**config.mk**
```make
export PLATFORM = ihp-sg13g2
export DESIGN_NAME = fft_addr_gen
export DESIGN_NICKNAME = d
export VERILOG_FILES = /design/src/rtl/fft_addr_gen.sv
export SDC_FILE = /design/constraint.sdc
export NUM_CORES = 1
export LEC_CHECK = 0
export BUFFER_PORTS_ARGS = -buffer_cell sg13g2_buf_4
export CAP_MARGIN = 20
export CORE_ASPECT_RATIO = 1.5
export CORE_UTILIZATION = 53
export DETAILED_ROUTE_END_ITERATION = 7
export PLACE_DENSITY = 0.85
export SYNTH_ARGS = -nofsm -noshare
export SYNTH_HDL_FRONTEND = slang
export SYNTH_SLANG_ARGS = --single-unit
```
**constraint.sdc**
```tcl
create_clock -name clk -period 3 [get_ports clk]
set_input_delay 0.15 -clock clk [delete_from_list [all_inputs] [get_ports clk]]
set_output_delay 0.15 -clock clk [all_outputs]
set_load 0.01 [all_outputs]
```
**src/rtl/fft_addr_gen.sv**
```systemverilog
// FFT frame address generator: emits offset+k (linear) or offset+bit-reversed k per N-word frame.
// Bit-reversed ordering is compiled in only when FFT_ADDR_BITREV_EN is defined.
module fft_addr_gen #(
  parameter int ADDR_W = 32,
  parameter int LOG2_N = 8
) (
  input  logic              clk,
  input  logic              rst,
  input  logic              enable,
  input  logic              start,
  input  logic [ADDR_W-1:0] offset,
  input  logic [ADDR_W-1:0] filesize,
  input  logic              bitrev,
  input  logic              ready,
  output logic [ADDR_W-1:0] addr,
  output logic              addr_valid,
  output logic              frame_last,
  output logic              busy,
  output logic              done
);

  typedef enum logic [1:0] {IDLE, RUN, DONE} state_t;

  state_t            state;
  logic [ADDR_W-1:0] k;
  logic [ADDR_W-1:0] offset_p0;
  logic [ADDR_W-1:0] filesize_p0;
  logic              br_start;
  logic              br_run;
  logic [ADDR_W-1:0] k_next;
  logic [ADDR_W-1:0] addr_next;
  logic              last_next;
  logic              last_word;

  function automatic logic [ADDR_W-1:0] bit_reverse_low(input logic [ADDR_W-1:0] v);
    logic [ADDR_W-1:0] r;
    r = v;
    for (int i = 0; i < LOG2_N; i++) begin
      r[i] = v[LOG2_N-1-i];
    end
    return r;
  endfunction

  // Only words inside complete N-word frames are reordered; the trailing partial frame stays linear.
  function automatic logic [ADDR_W-1:0] calc_addr(input logic [ADDR_W-1:0] k_in,
                                                  input logic [ADDR_W-1:0] off,
                                                  input logic [ADDR_W-1:0] fs,
                                                  input logic              br);
    logic [ADDR_W-1:0] idx;
    idx = k_in;
    if (br && ((k_in >> LOG2_N) < (fs >> LOG2_N))) begin
      idx = bit_reverse_low(k_in);
    end
    return off + idx;
  endfunction

  function automatic logic is_last(input logic [ADDR_W-1:0] k_in,
                                   input logic [ADDR_W-1:0] fs);
    return (&k_in[LOG2_N-1:0]) || (k_in == fs - ADDR_W'(1));
  endfunction

`ifdef FFT_ADDR_BITREV_EN
  logic bitrev_p0;

  always_ff @(posedge clk or posedge rst) begin
    if (rst) begin
      bitrev_p0 <= 1'b0;
    end else if (state == IDLE && start && enable) begin
      bitrev_p0 <= bitrev;
    end
  end

  assign br_start = bitrev;
  assign br_run   = bitrev_p0;
`else
  logic unused_bitrev;
  assign unused_bitrev = bitrev;
  assign br_start      = 1'b0;
  assign br_run        = 1'b0;
`endif

  assign k_next    = k + ADDR_W'(1);
  assign addr_next = calc_addr(k_next, offset_p0, filesize_p0, br_run);
  assign last_next = is_last(k_next, filesize_p0);
  assign last_word = (k == filesize_p0 - ADDR_W'(1));

  always_ff @(posedge clk or posedge rst) begin
    if (rst) begin
      state       <= IDLE;
      k           <= '0;
      offset_p0   <= '0;
      filesize_p0 <= '0;
      addr        <= '0;
      addr_valid  <= 1'b0;
      frame_last  <= 1'b0;
      busy        <= 1'b0;
      done        <= 1'b0;
    end else begin
      case (state)
        IDLE: begin
          done <= 1'b0;
          if (start && enable) begin
            offset_p0   <= offset;
            filesize_p0 <= filesize;
            k           <= '0;
            busy        <= 1'b1;
            if (filesize != '0) begin
              state      <= RUN;
              addr       <= calc_addr('0, offset, filesize, br_start);
              addr_valid <= 1'b1;
              frame_last <= is_last('0, filesize);
            end else begin
              state <= DONE;
              done  <= 1'b1;
            end
          end
        end
        RUN: begin
          if (!enable) begin
            // Abort: drop the transfer silently, no completion pulse.
            state      <= IDLE;
            k          <= '0;
            addr_valid <= 1'b0;
            frame_last <= 1'b0;
            busy       <= 1'b0;
          end else if (ready) begin
            if (last_word) begin
              state      <= DONE;
              addr_valid <= 1'b0;
              frame_last <= 1'b0;
              done       <= 1'b1;
            end else begin
              k          <= k_next;
              addr       <= addr_next;
              frame_last <= last_next;
            end
          end
        end
        DONE: begin
          state <= IDLE;
          done  <= 1'b0;
          busy  <= 1'b0;
        end
        default: begin
          state      <= IDLE;
          addr_valid <= 1'b0;
          frame_last <= 1'b0;
          busy       <= 1'b0;
          done       <= 1'b0;
        end
      endcase
    end
  end

endmodule

```
Yosys cells after proc, flatten, opt, wreduce, memory -nomap -nowiden:

Index checks and enable logic that the tools add are counted.

* $add $sub $neg: 5
* equal/unequal tests: 14
* multiplexer cells: 41
* bitwise operators: 1
* reductions and logical operators: 15

Operators with widths (count)
* 32-bit 2-to-1 mux: 12
* 32-bit case mux with 2 select lines: 2
* 32-bit adder: 2
* 32-bit equality test: 2
* 32-bit by 1-bit subtractor with 32-bit output (second input constant): 2
* 32-bit by 1-bit adder with 32-bit output (second input constant): 1
* 32-bit logical NOT: 1
* 32-bit nonzero test: 1
* 1-bit 2-to-1 mux: 17
* 2-bit != test (second input constant): 7
* 2-bit 2-to-1 mux: 5
* 3-bit != test (second input constant): 3
* 4-bit AND reduction: 2
* 8-bit AND reduction: 1
* 1-bit case mux with 3 select lines: 2
* 3-bit AND reduction: 2
* 6-bit AND reduction: 1
* 5-bit AND reduction: 1
* 1-bit case mux with 2 select lines: 2
* 2-bit case mux with 2 select lines: 1
* 2-bit AND reduction: 2
* 2-bit by 1-bit equality test with 1-bit output (second input constant): 1
* 2-bit equality test (second input constant): 1
* 2-bit logical NOT: 1
* 4 further kinds: 4

* bits in registers: 134
* input port bits: 70
* output and inout bits: 36
* logic and storage cells: 85

Longest topological paths before layout:

Gate-level depths: netlist of run 1.

* word-level depth: 8
* gate-level depth with buffers: 23
* mapped depth without buffers: 16

Least setup slack after synthesis of run 1:

OpenSTA, ideal clock, no wires.

* kind: reg-to-reg
* from: register k[3]
* to: register addr[31]
* setup time: 128 ps
* arrival time: 2901 ps
* data required time: 2872 ps
* slack: -29 ps
* stages on the path, launching flop included: 21
* path buffers: 4
* clock period less this slack: 3029 ps
* path through: dfrbpq_1 > buf_8 > and4_1 > buf_8 > and4_1 > buf_8 > and4_1 > buf_2 > nand2_2 > mux2_1 > o21ai_1 > nand4_1 > o21ai_1 > a221oi_1 > a221oi_1 > a221oi_1 > nor3_2 > o21ai_1 > o21ai_1 > mux2_1 > o21ai_1

* longest elaborated chain between the ends: 6

RTL lines
* start, declared: line 25 `logic [ADDR_W-1:0] k;`
* start signal, assigned: line 133 `k <= k_next;`
* 32-bit by 1-bit adder with 32-bit output: line 82 `assign k_next = k + ADDR_W'(1);`
* 32-bit adder: line 54 `return off + idx;`
* 32-bit 2-to-1 mux: line 127 `if (last_word) begin`
* 32-bit 2-to-1 mux: line 126 `end else if (ready) begin`
* 32-bit 2-to-1 mux: line 119 `if (!enable) begin`
* 32-bit case mux with 2 select lines: line 99 `case (state)`
* end signal, assigned: line 109 `addr <= calc_addr('0, offset, filesize, br_start);`
* end signal, assigned: line 134 `addr <= addr_next;`
* end, declared: line 15 `output logic [ADDR_W-1:0] addr,`

Parallel ways exist; a longest one is shown, timed or not. The select of a mux whose other input is x is not followed.
A chain may end at the register's enable or synchronous reset.

Worst setup path in the final report of run 1:

* from: register k[2]
* to: register addr[29]

The elaborated chain is that of the path after synthesis.

==> flow_summary.yaml, run 1 <==
yosys:
  syn_inst: 1430
  yosysTopAreaCell: "dfrbpq_1"
  seq_area_frac_synth_pct: 33.30
  ys_ff_latch: 134
  yosys_warnings: 1
  synth_area_leaders: "dfrbpq_1 33%, xnor2_1 8.0%, o21ai_1 7.8%"
  yosysUniqueCellTypes: 35
  yosysTopAreaCellShare_pct: 33.30
  netlist_area_mm2: 0.01971
  syn_avg_cell_area_um2: 13.78
  synth_nets: 1500
global_routing:
  grt_max_degree: 17
  grt_pass1_wl_um: 80670
  gr-total-overflow: 0
  grt_usage_pct: 13.46
  antenna_found_initial: 0
  first_global_vias: 11483
setup_path:
  setup.worst_path.end_class: "flip-flop"
  setup.worst_path.start: "k[2]"
  crit_chain: "and4_1 -> buf_1 -> buf_4 -> nand3_1 -> buf_1 -> buf_1 -> a21oi_1 -> a22oi_1 -> a21o_1 -> nor3_2 -> a221oi_1 -> nand3b_1 -> buf_1 -> a221oi_1 -> a221oi_1 -> buf_2 -> buf_1 -> nor2_1 -> nor3_2 -> buf_1 -> a21oi_2 -> o21ai_1 -> nand3b_1 -> a21o_1"
  crit_fanout: 8
  slowest_delay_ps: 210
  setup.worst_path.start_class: "flip-flop"
  cp.required_ps: 3250
  slowest_stage: "a221oi_1"
  cp.arrival_ps: 3490
  crit-reg2reg-launch: "k[2]"
  worstSetupPathType: "flip-flop to flip-flop"
  critical_path.most_common_cell: "buf_1"
place:
  gp_congestion: 0.5225
  placement.io_buffers: 104
  dp_cells: 1683
  dp_hpwl_um: 37190
  placed_cell_area_mm2: 0.02221
clocking:
  cts.path.max_buffers: 3
  cts_sinks: 134
  cts-root-buf: "buf_8"
  cts_tree: "built"
  clk_latency_ps: 380
  clk_pin_slew_ps: 20
  numCtsBuffers: 49
  cts_max_level: 5
drt:
  num_vias: 12923
  vias_per_cell: 6.970
  final_antenna_net_count: 0
  routed_wl_um: 55250
  drc_errors: 0
  wl_per_cell_um: 29.80
  first_iter_violations: 1399
  first_pass_iters: 5
power:
  p_comb_share_pct: 21.4
  clockPowerShare_pct: 34.0
  p_leak_nw: 939.0
  power_frac_seq_pct: 44.6
  p_sw_w: 0.001698
  peakVddDrop_mv: 7.703
  p_per_area_mw_per_mm2: 266.1
  switching_share_pct: 25.00
  power.internal_w: 0.005092
layout:
  nets: 1920
  drive_above_1_share_pct: 13.86
  syn_to_final_growth_pct: 29.45
  fill_cells: 1581
  diodes: 0
  instances_no_fill: 1854
  finalInstanceArea_mm2: 0.02552
  mostFrequentLayoutCell: "buf_1"
  final_cell_mix: "294 x buf_1, 170 x o21ai_1, 128 x nor2_1"
run:
  drv_cap: 0
sta:
  final-hold-violation-count: 0
  setup_violations: 10
  fanout_violations: 1
  worst_slew_pin_slew_ps: 456.5
  maxSlewHeadroom_pct: 81.80
  finalCriticalPeriod_ps: 3241
  maxSlewViolCount: 0
  rsz0062_at_grt: "yes"
  fin_crit_sh_pct: 108.0
  skew_ps: 12.38
  clock.fmax_mhz: 308.5
  setup_ws_ps: -241.2
die:
  core.rowCount: 62
  ios: 106
  n_tap_cell: 0
  die_area_mm2: 0.05219
  start_util_pct: 53.59
  die_h_um: 271.2
  core_mm2: 0.03679
  fp.dieW_um: 192.5
worst_hold_path:
  min_path_type: "input port to async pin"
status:
  violations: "max-fanout violations, negative setup slack"
  status: "complete, but fails checks"
[power groups by stage]
| stage | combinational, W | clock [W] | sequential, W |
|---|---|---|---|
| 2_1_floorplan | 0.000879 | 0 | 0.00295 |
| 3_3_place_gp | 0.00124 | 0 | 0.00301 |
| 3_5_place_dp | 0.00128 | 0 | 0.00302 |
| 4_1_cts | 0.00136 | 0.00228 | 0.00301 |
| 5_1_grt | 0.00156 | 0.00239 | 0.00306 |
| 6_report | 0.00145 | 0.00231 | 0.00303 |
[cell usage after synthesis]
cell,count
nand3_1,49
inv_2,1
nor4_2,3
nor3_1,56
buf_8,7
nand2_2,1
a22oi_1,25
or2_1,13
or3_1,7
a21o_1,14
nand2_1,113
or4_1,4
nand2b_1,33
o21ai_1,170
nor2_1,132
mux2_1,82
and4_1,8
nand2b_2,1
buf_1,107
nand4_1,38
nand3b_1,14
dfrbpq_1,134
a221oi_1,20
and3_1,13
a21oi_2,1
and2_1,20
inv_1,55
buf_4,10
xnor2_1,109
nor3_2,3
a21oi_1,96
buf_2,18
nor2b_1,22
nor4_1,21
xor2_1,30
[worst max-delay path: cells and delay by family, from the launching register on]
kind	cells	cell delay, ps
buffers and inverters	8	850
DFF	1	200
AOI/OAI and AO/OA	9	1130
and+or+nand+nor	7	950
[cells by family (layout without fill, tap and decap cells)]
| logic type | count (synthesis) | count (layout) | share of synthesized area, % |
|---|---|---|---|
| AND/OR/NAND/NOR | 551 | 551 | 24.95 |
| AO/OA/AOI/OAI | 326 | 326 | 16.07 |
| buffers and inverters | 198 | 622 | 7.898 |
| XOR/XNOR | 139 | 139 | 10.24 |
| flip-flops | 134 | 134 | 33.30 |
| multiplexers | 82 | 82 | 7.548 |
[final timing paths]
kind,end,slack [ps],cells after the start
worst max-delay path,addr[29],-240,24
worst max register to register,addr[29],-240,24
worst min-delay path,addr[28],60,2
max in group asynchronous,addr[8],1970,6
min in group clk,state[0],100,4
worst min register to register,addr[6],280,2
[area by class of cell]
cell class              instances  area (um2)  share of cell area (%)
multi-input cells            1098       11790                   46.21
flip-flops and latches        134        6577                   25.78
repair buffers                511        5303                   20.79
clock buffers                  49        1504                   5.895
inverters                      56       306.6                   1.202
clock inverters                 6       32.66                  0.1280
[routing by layer]
metal	wire (um)	vias to the layer above	global-route usage (%)
Metal5	135	-	0
Metal4	9801	21	3.636
Metal3	18100	1181	15.55
Metal2	27220	5812	37.24
Metal1	-	5909	-
[state kept, by name, indices dropped and copies added (netlist names)]
name / cells
state: 2
offset_p0: 32
addr: 32
done: 1
busy: 1
addr_valid: 1
k: 32
filesize_p0: 32
frame_last: 1
[through the flow]
stage | total power, W | util (%) | TNS, ps | hold slack, ps | setup slack (ps)
floorplan | 0.003826 | - | 0 | 255.2 | 1.279
global placement | 0.004251 | 60.37 | -20.56 | 274.4 | -20.56
detailed placement | 0.004304 | 60.37 | -652.4 | 278.4 | -144.1
CTS | 0.006657 | 68.16 | -27.62 | 24.06 | -12.98
global route | 0.007012 | 69.36 | -6925 | 43.32 | -440.2
finish | 0.006790 | 69.36 | -1587 | 59.16 | -241.2
[repair_timing]
| action | in CTS | in global routing |
|---|---|---|
| pin swaps | 25 | 47 |
| setup endpoints to repair | 7 | 65 |
| gates resized for setup | 23 | 50 |
| cloned | 0 | 0 |
| hold buffers | 65 | 0 |
| setup buffers | 24 | 33 |
| endpoints found under the hold margin | 84 | 0 |
No activity file was read; power rests on OpenSTA's default activity.
==> run 2, diff against run 1 <==
- CORE_UTILIZATION: 53 -> 56
- PLACE_DENSITY: 0.85 -> 0.89
==> flow_summary.yaml, run 2 (synthesis results as in run 1) <==
die:
  die_area_mm2: 0.04983
  start_util_pct: 56.94
  fp.dieW_um: 188.2
  core.rowCount: 60
  n_tap_cell: 0
  core_mm2: 0.03462
  die_h_um: 264.8
  ios: 106
global_routing:
  grt_usage_pct: 15.42
  grt_pass1_wl_um: 87800
  first_global_vias: 12190
  gr-total-overflow: 0
  grt_max_degree: 17
  antenna_found_initial: 0
sta:
  setup_violations: 66
  maxSlewHeadroom_pct: 82.21
  finalCriticalPeriod_ps: 3537
  maxSlewViolCount: 0
  skew_ps: 26.26
  setup_ws_ps: -536.7
  final-hold-violation-count: 0
  clock.fmax_mhz: 282.7
  rsz0062_at_grt: "yes"
  fin_crit_sh_pct: 117.9
  worst_slew_pin_slew_ps: 446.0
  fanout_violations: 1
power:
  p_total_w: 0.007009
  p_leak_nw: 812.8
  p_per_area_mw_per_mm2: 267.9
  peakVddDrop_mv: 5.747
layout:
  nets: 1963
  final_cell_mix: "310 x buf_1, 170 x o21ai_1, 128 x dfrbpq_1"
  diodes: 0
  mostFrequentLayoutCell: "buf_1"
  syn_to_final_growth_pct: 32.76
  fin_util_pct: 75.59
  drive_above_1_share_pct: 15.92
setup_path:
  setup.worst_path.start: "k[0]"
  setup.worst_path.start_class: "flip-flop"
  crit-reg2reg-launch: "k[0]"
  rr_worst_depth: 23
  r2r_end: "addr[30]"
  cp.required_ps: 3250
  regToRegSetupSlack_ps: -540
  cp.arrival_ps: 3790
  crit_fanout: 5
  setup.worst_path.end_class: "flip-flop"
  crit_end: "addr[30]"
  worstSetupPathType: "flip-flop to flip-flop"
clocking:
  clk_latency_ps: 390
  cts_sinks: 134
  cts_max_level: 5
  cts-root-buf: "buf_8"
  cts.path.max_buffers: 3
  cts_tree: "built"
  clk_pin_slew_ps: 30
  numCtsBuffers: 49
drt:
  first_pass_iters: 5
  drc_errors: 0
  wl_per_cell_um: 35.03
  first_iter_violations: 1960
  final_antenna_net_count: 0
  num_vias: 14502
  vias_per_cell: 7.645
  routed_wl_um: 66450
place:
  dp_hpwl_um: 36550
  gp_congestion: 0.5139
  placement.io_buffers: 104
  place_ws_ps: -256.4
status:
  violations: "max-fanout violations, negative setup slack"
  status: "complete, but fails checks"
run:
  drv_cap: 0
worst_hold_path:
  min_path_type: "input port to flip-flop"
==> run 2: cell count changes in the layout (fill, tap and decap cells not counted), moves of 4 or more <==
cell	previous run	this run
nor2_1	128	118
buf_1	294	310
a21oi_1	86	78
nor2_2	4	14
a21oi_2	11	19
buf_2	33	45
buf_4	110	114
buf_8	42	50
==> run 2: worst min path at each step <==
stage | slack [ps] | endpoint | from | cells after the start
after global routing | 70 | state[0] | ready | 4
after detailed placement | 280 | addr[1] | addr[1] | 2
final | 100 | state[0] | ready | 4
after CTS | 60 | state[0] | ready | 4
after global placement | 280 | addr[6] | addr[6] | 2
after floorplan | 260 | done | start | 2
==> run 2: timing repair <==
action / CTS / global route
gates resized for setup: 27 / 104
hold buffers: 66 / 0
setup buffers: 40 / 67
pin swaps: 32 / 62
hold endpoints to repair: 82 / 0
setup endpoints to repair: 46 / 65
==> run 2: cell type report <==
cell class / instances / area [um2]
timing repair buffer: 554 / 5882
clock inverter: 6 / 32.66
fill: 1189 / 8450
multi-input combinational: 1098 / 11870
clock buffer: 49 / 1504
inverter: 56 / 306.6
sequential: 134 / 6575
==> run 2: where the power goes <==
| group | internal, W | total (W) | switching (W) |
|---|---|---|---|
| registers | 0.00280 | 0.00304 | 0.000240 |
| clock network | 0.00159 | 0.00235 | 0.000758 |
| logic | 0.000756 | 0.00162 | 0.000866 |
| total | 0.00514 | 0.00701 | 0.00186 |
==> run 2: stage by stage <==
step | cell area (um2) | cells | hold slack [ps] | TNS (ps)
after global placement | 22130 | 1673 | 275.1 | -50.66
after detailed placement | 22140 | 1674 | 279.7 | -1638
after global routing | 26170 | 1897 | 67.21 | -21480
after CTS | 25160 | 1834 | 57.37 | -1013
final | 26170 | 1897 | 102.1 | -19310
after floorplan | 19720 | 1430 | 255.2 | 0
==> run 2: critical path, cell delays in order (launching register included) <==
cell and delay [ps]:
dfrbpq_2 210, and4_2 280, buf_8 110, nand4_1 110, buf_4 120, o21ai_1 140
buf_2 130, nand3_1 120, buf_2 120, a21oi_2 110, o21ai_1 130, a22oi_1 170
nand3b_1 190, buf_2 140, a221oi_1 160, buf_2 140, nor2_2 60, o21ai_1 200
nor3_2 130, a221oi_1 190, o21ai_1 110, buf_2 100, xnor2_1 120, o21ai_1 110
==> run 2: layer usage <==
layer	up-vias	wire, um	global-route usage, %
Metal1	5983	-	-
Metal2	6563	28760	42.77
Metal3	1871	21380	17.20
Metal4	85	16000	5.735
Metal5	-	305	0
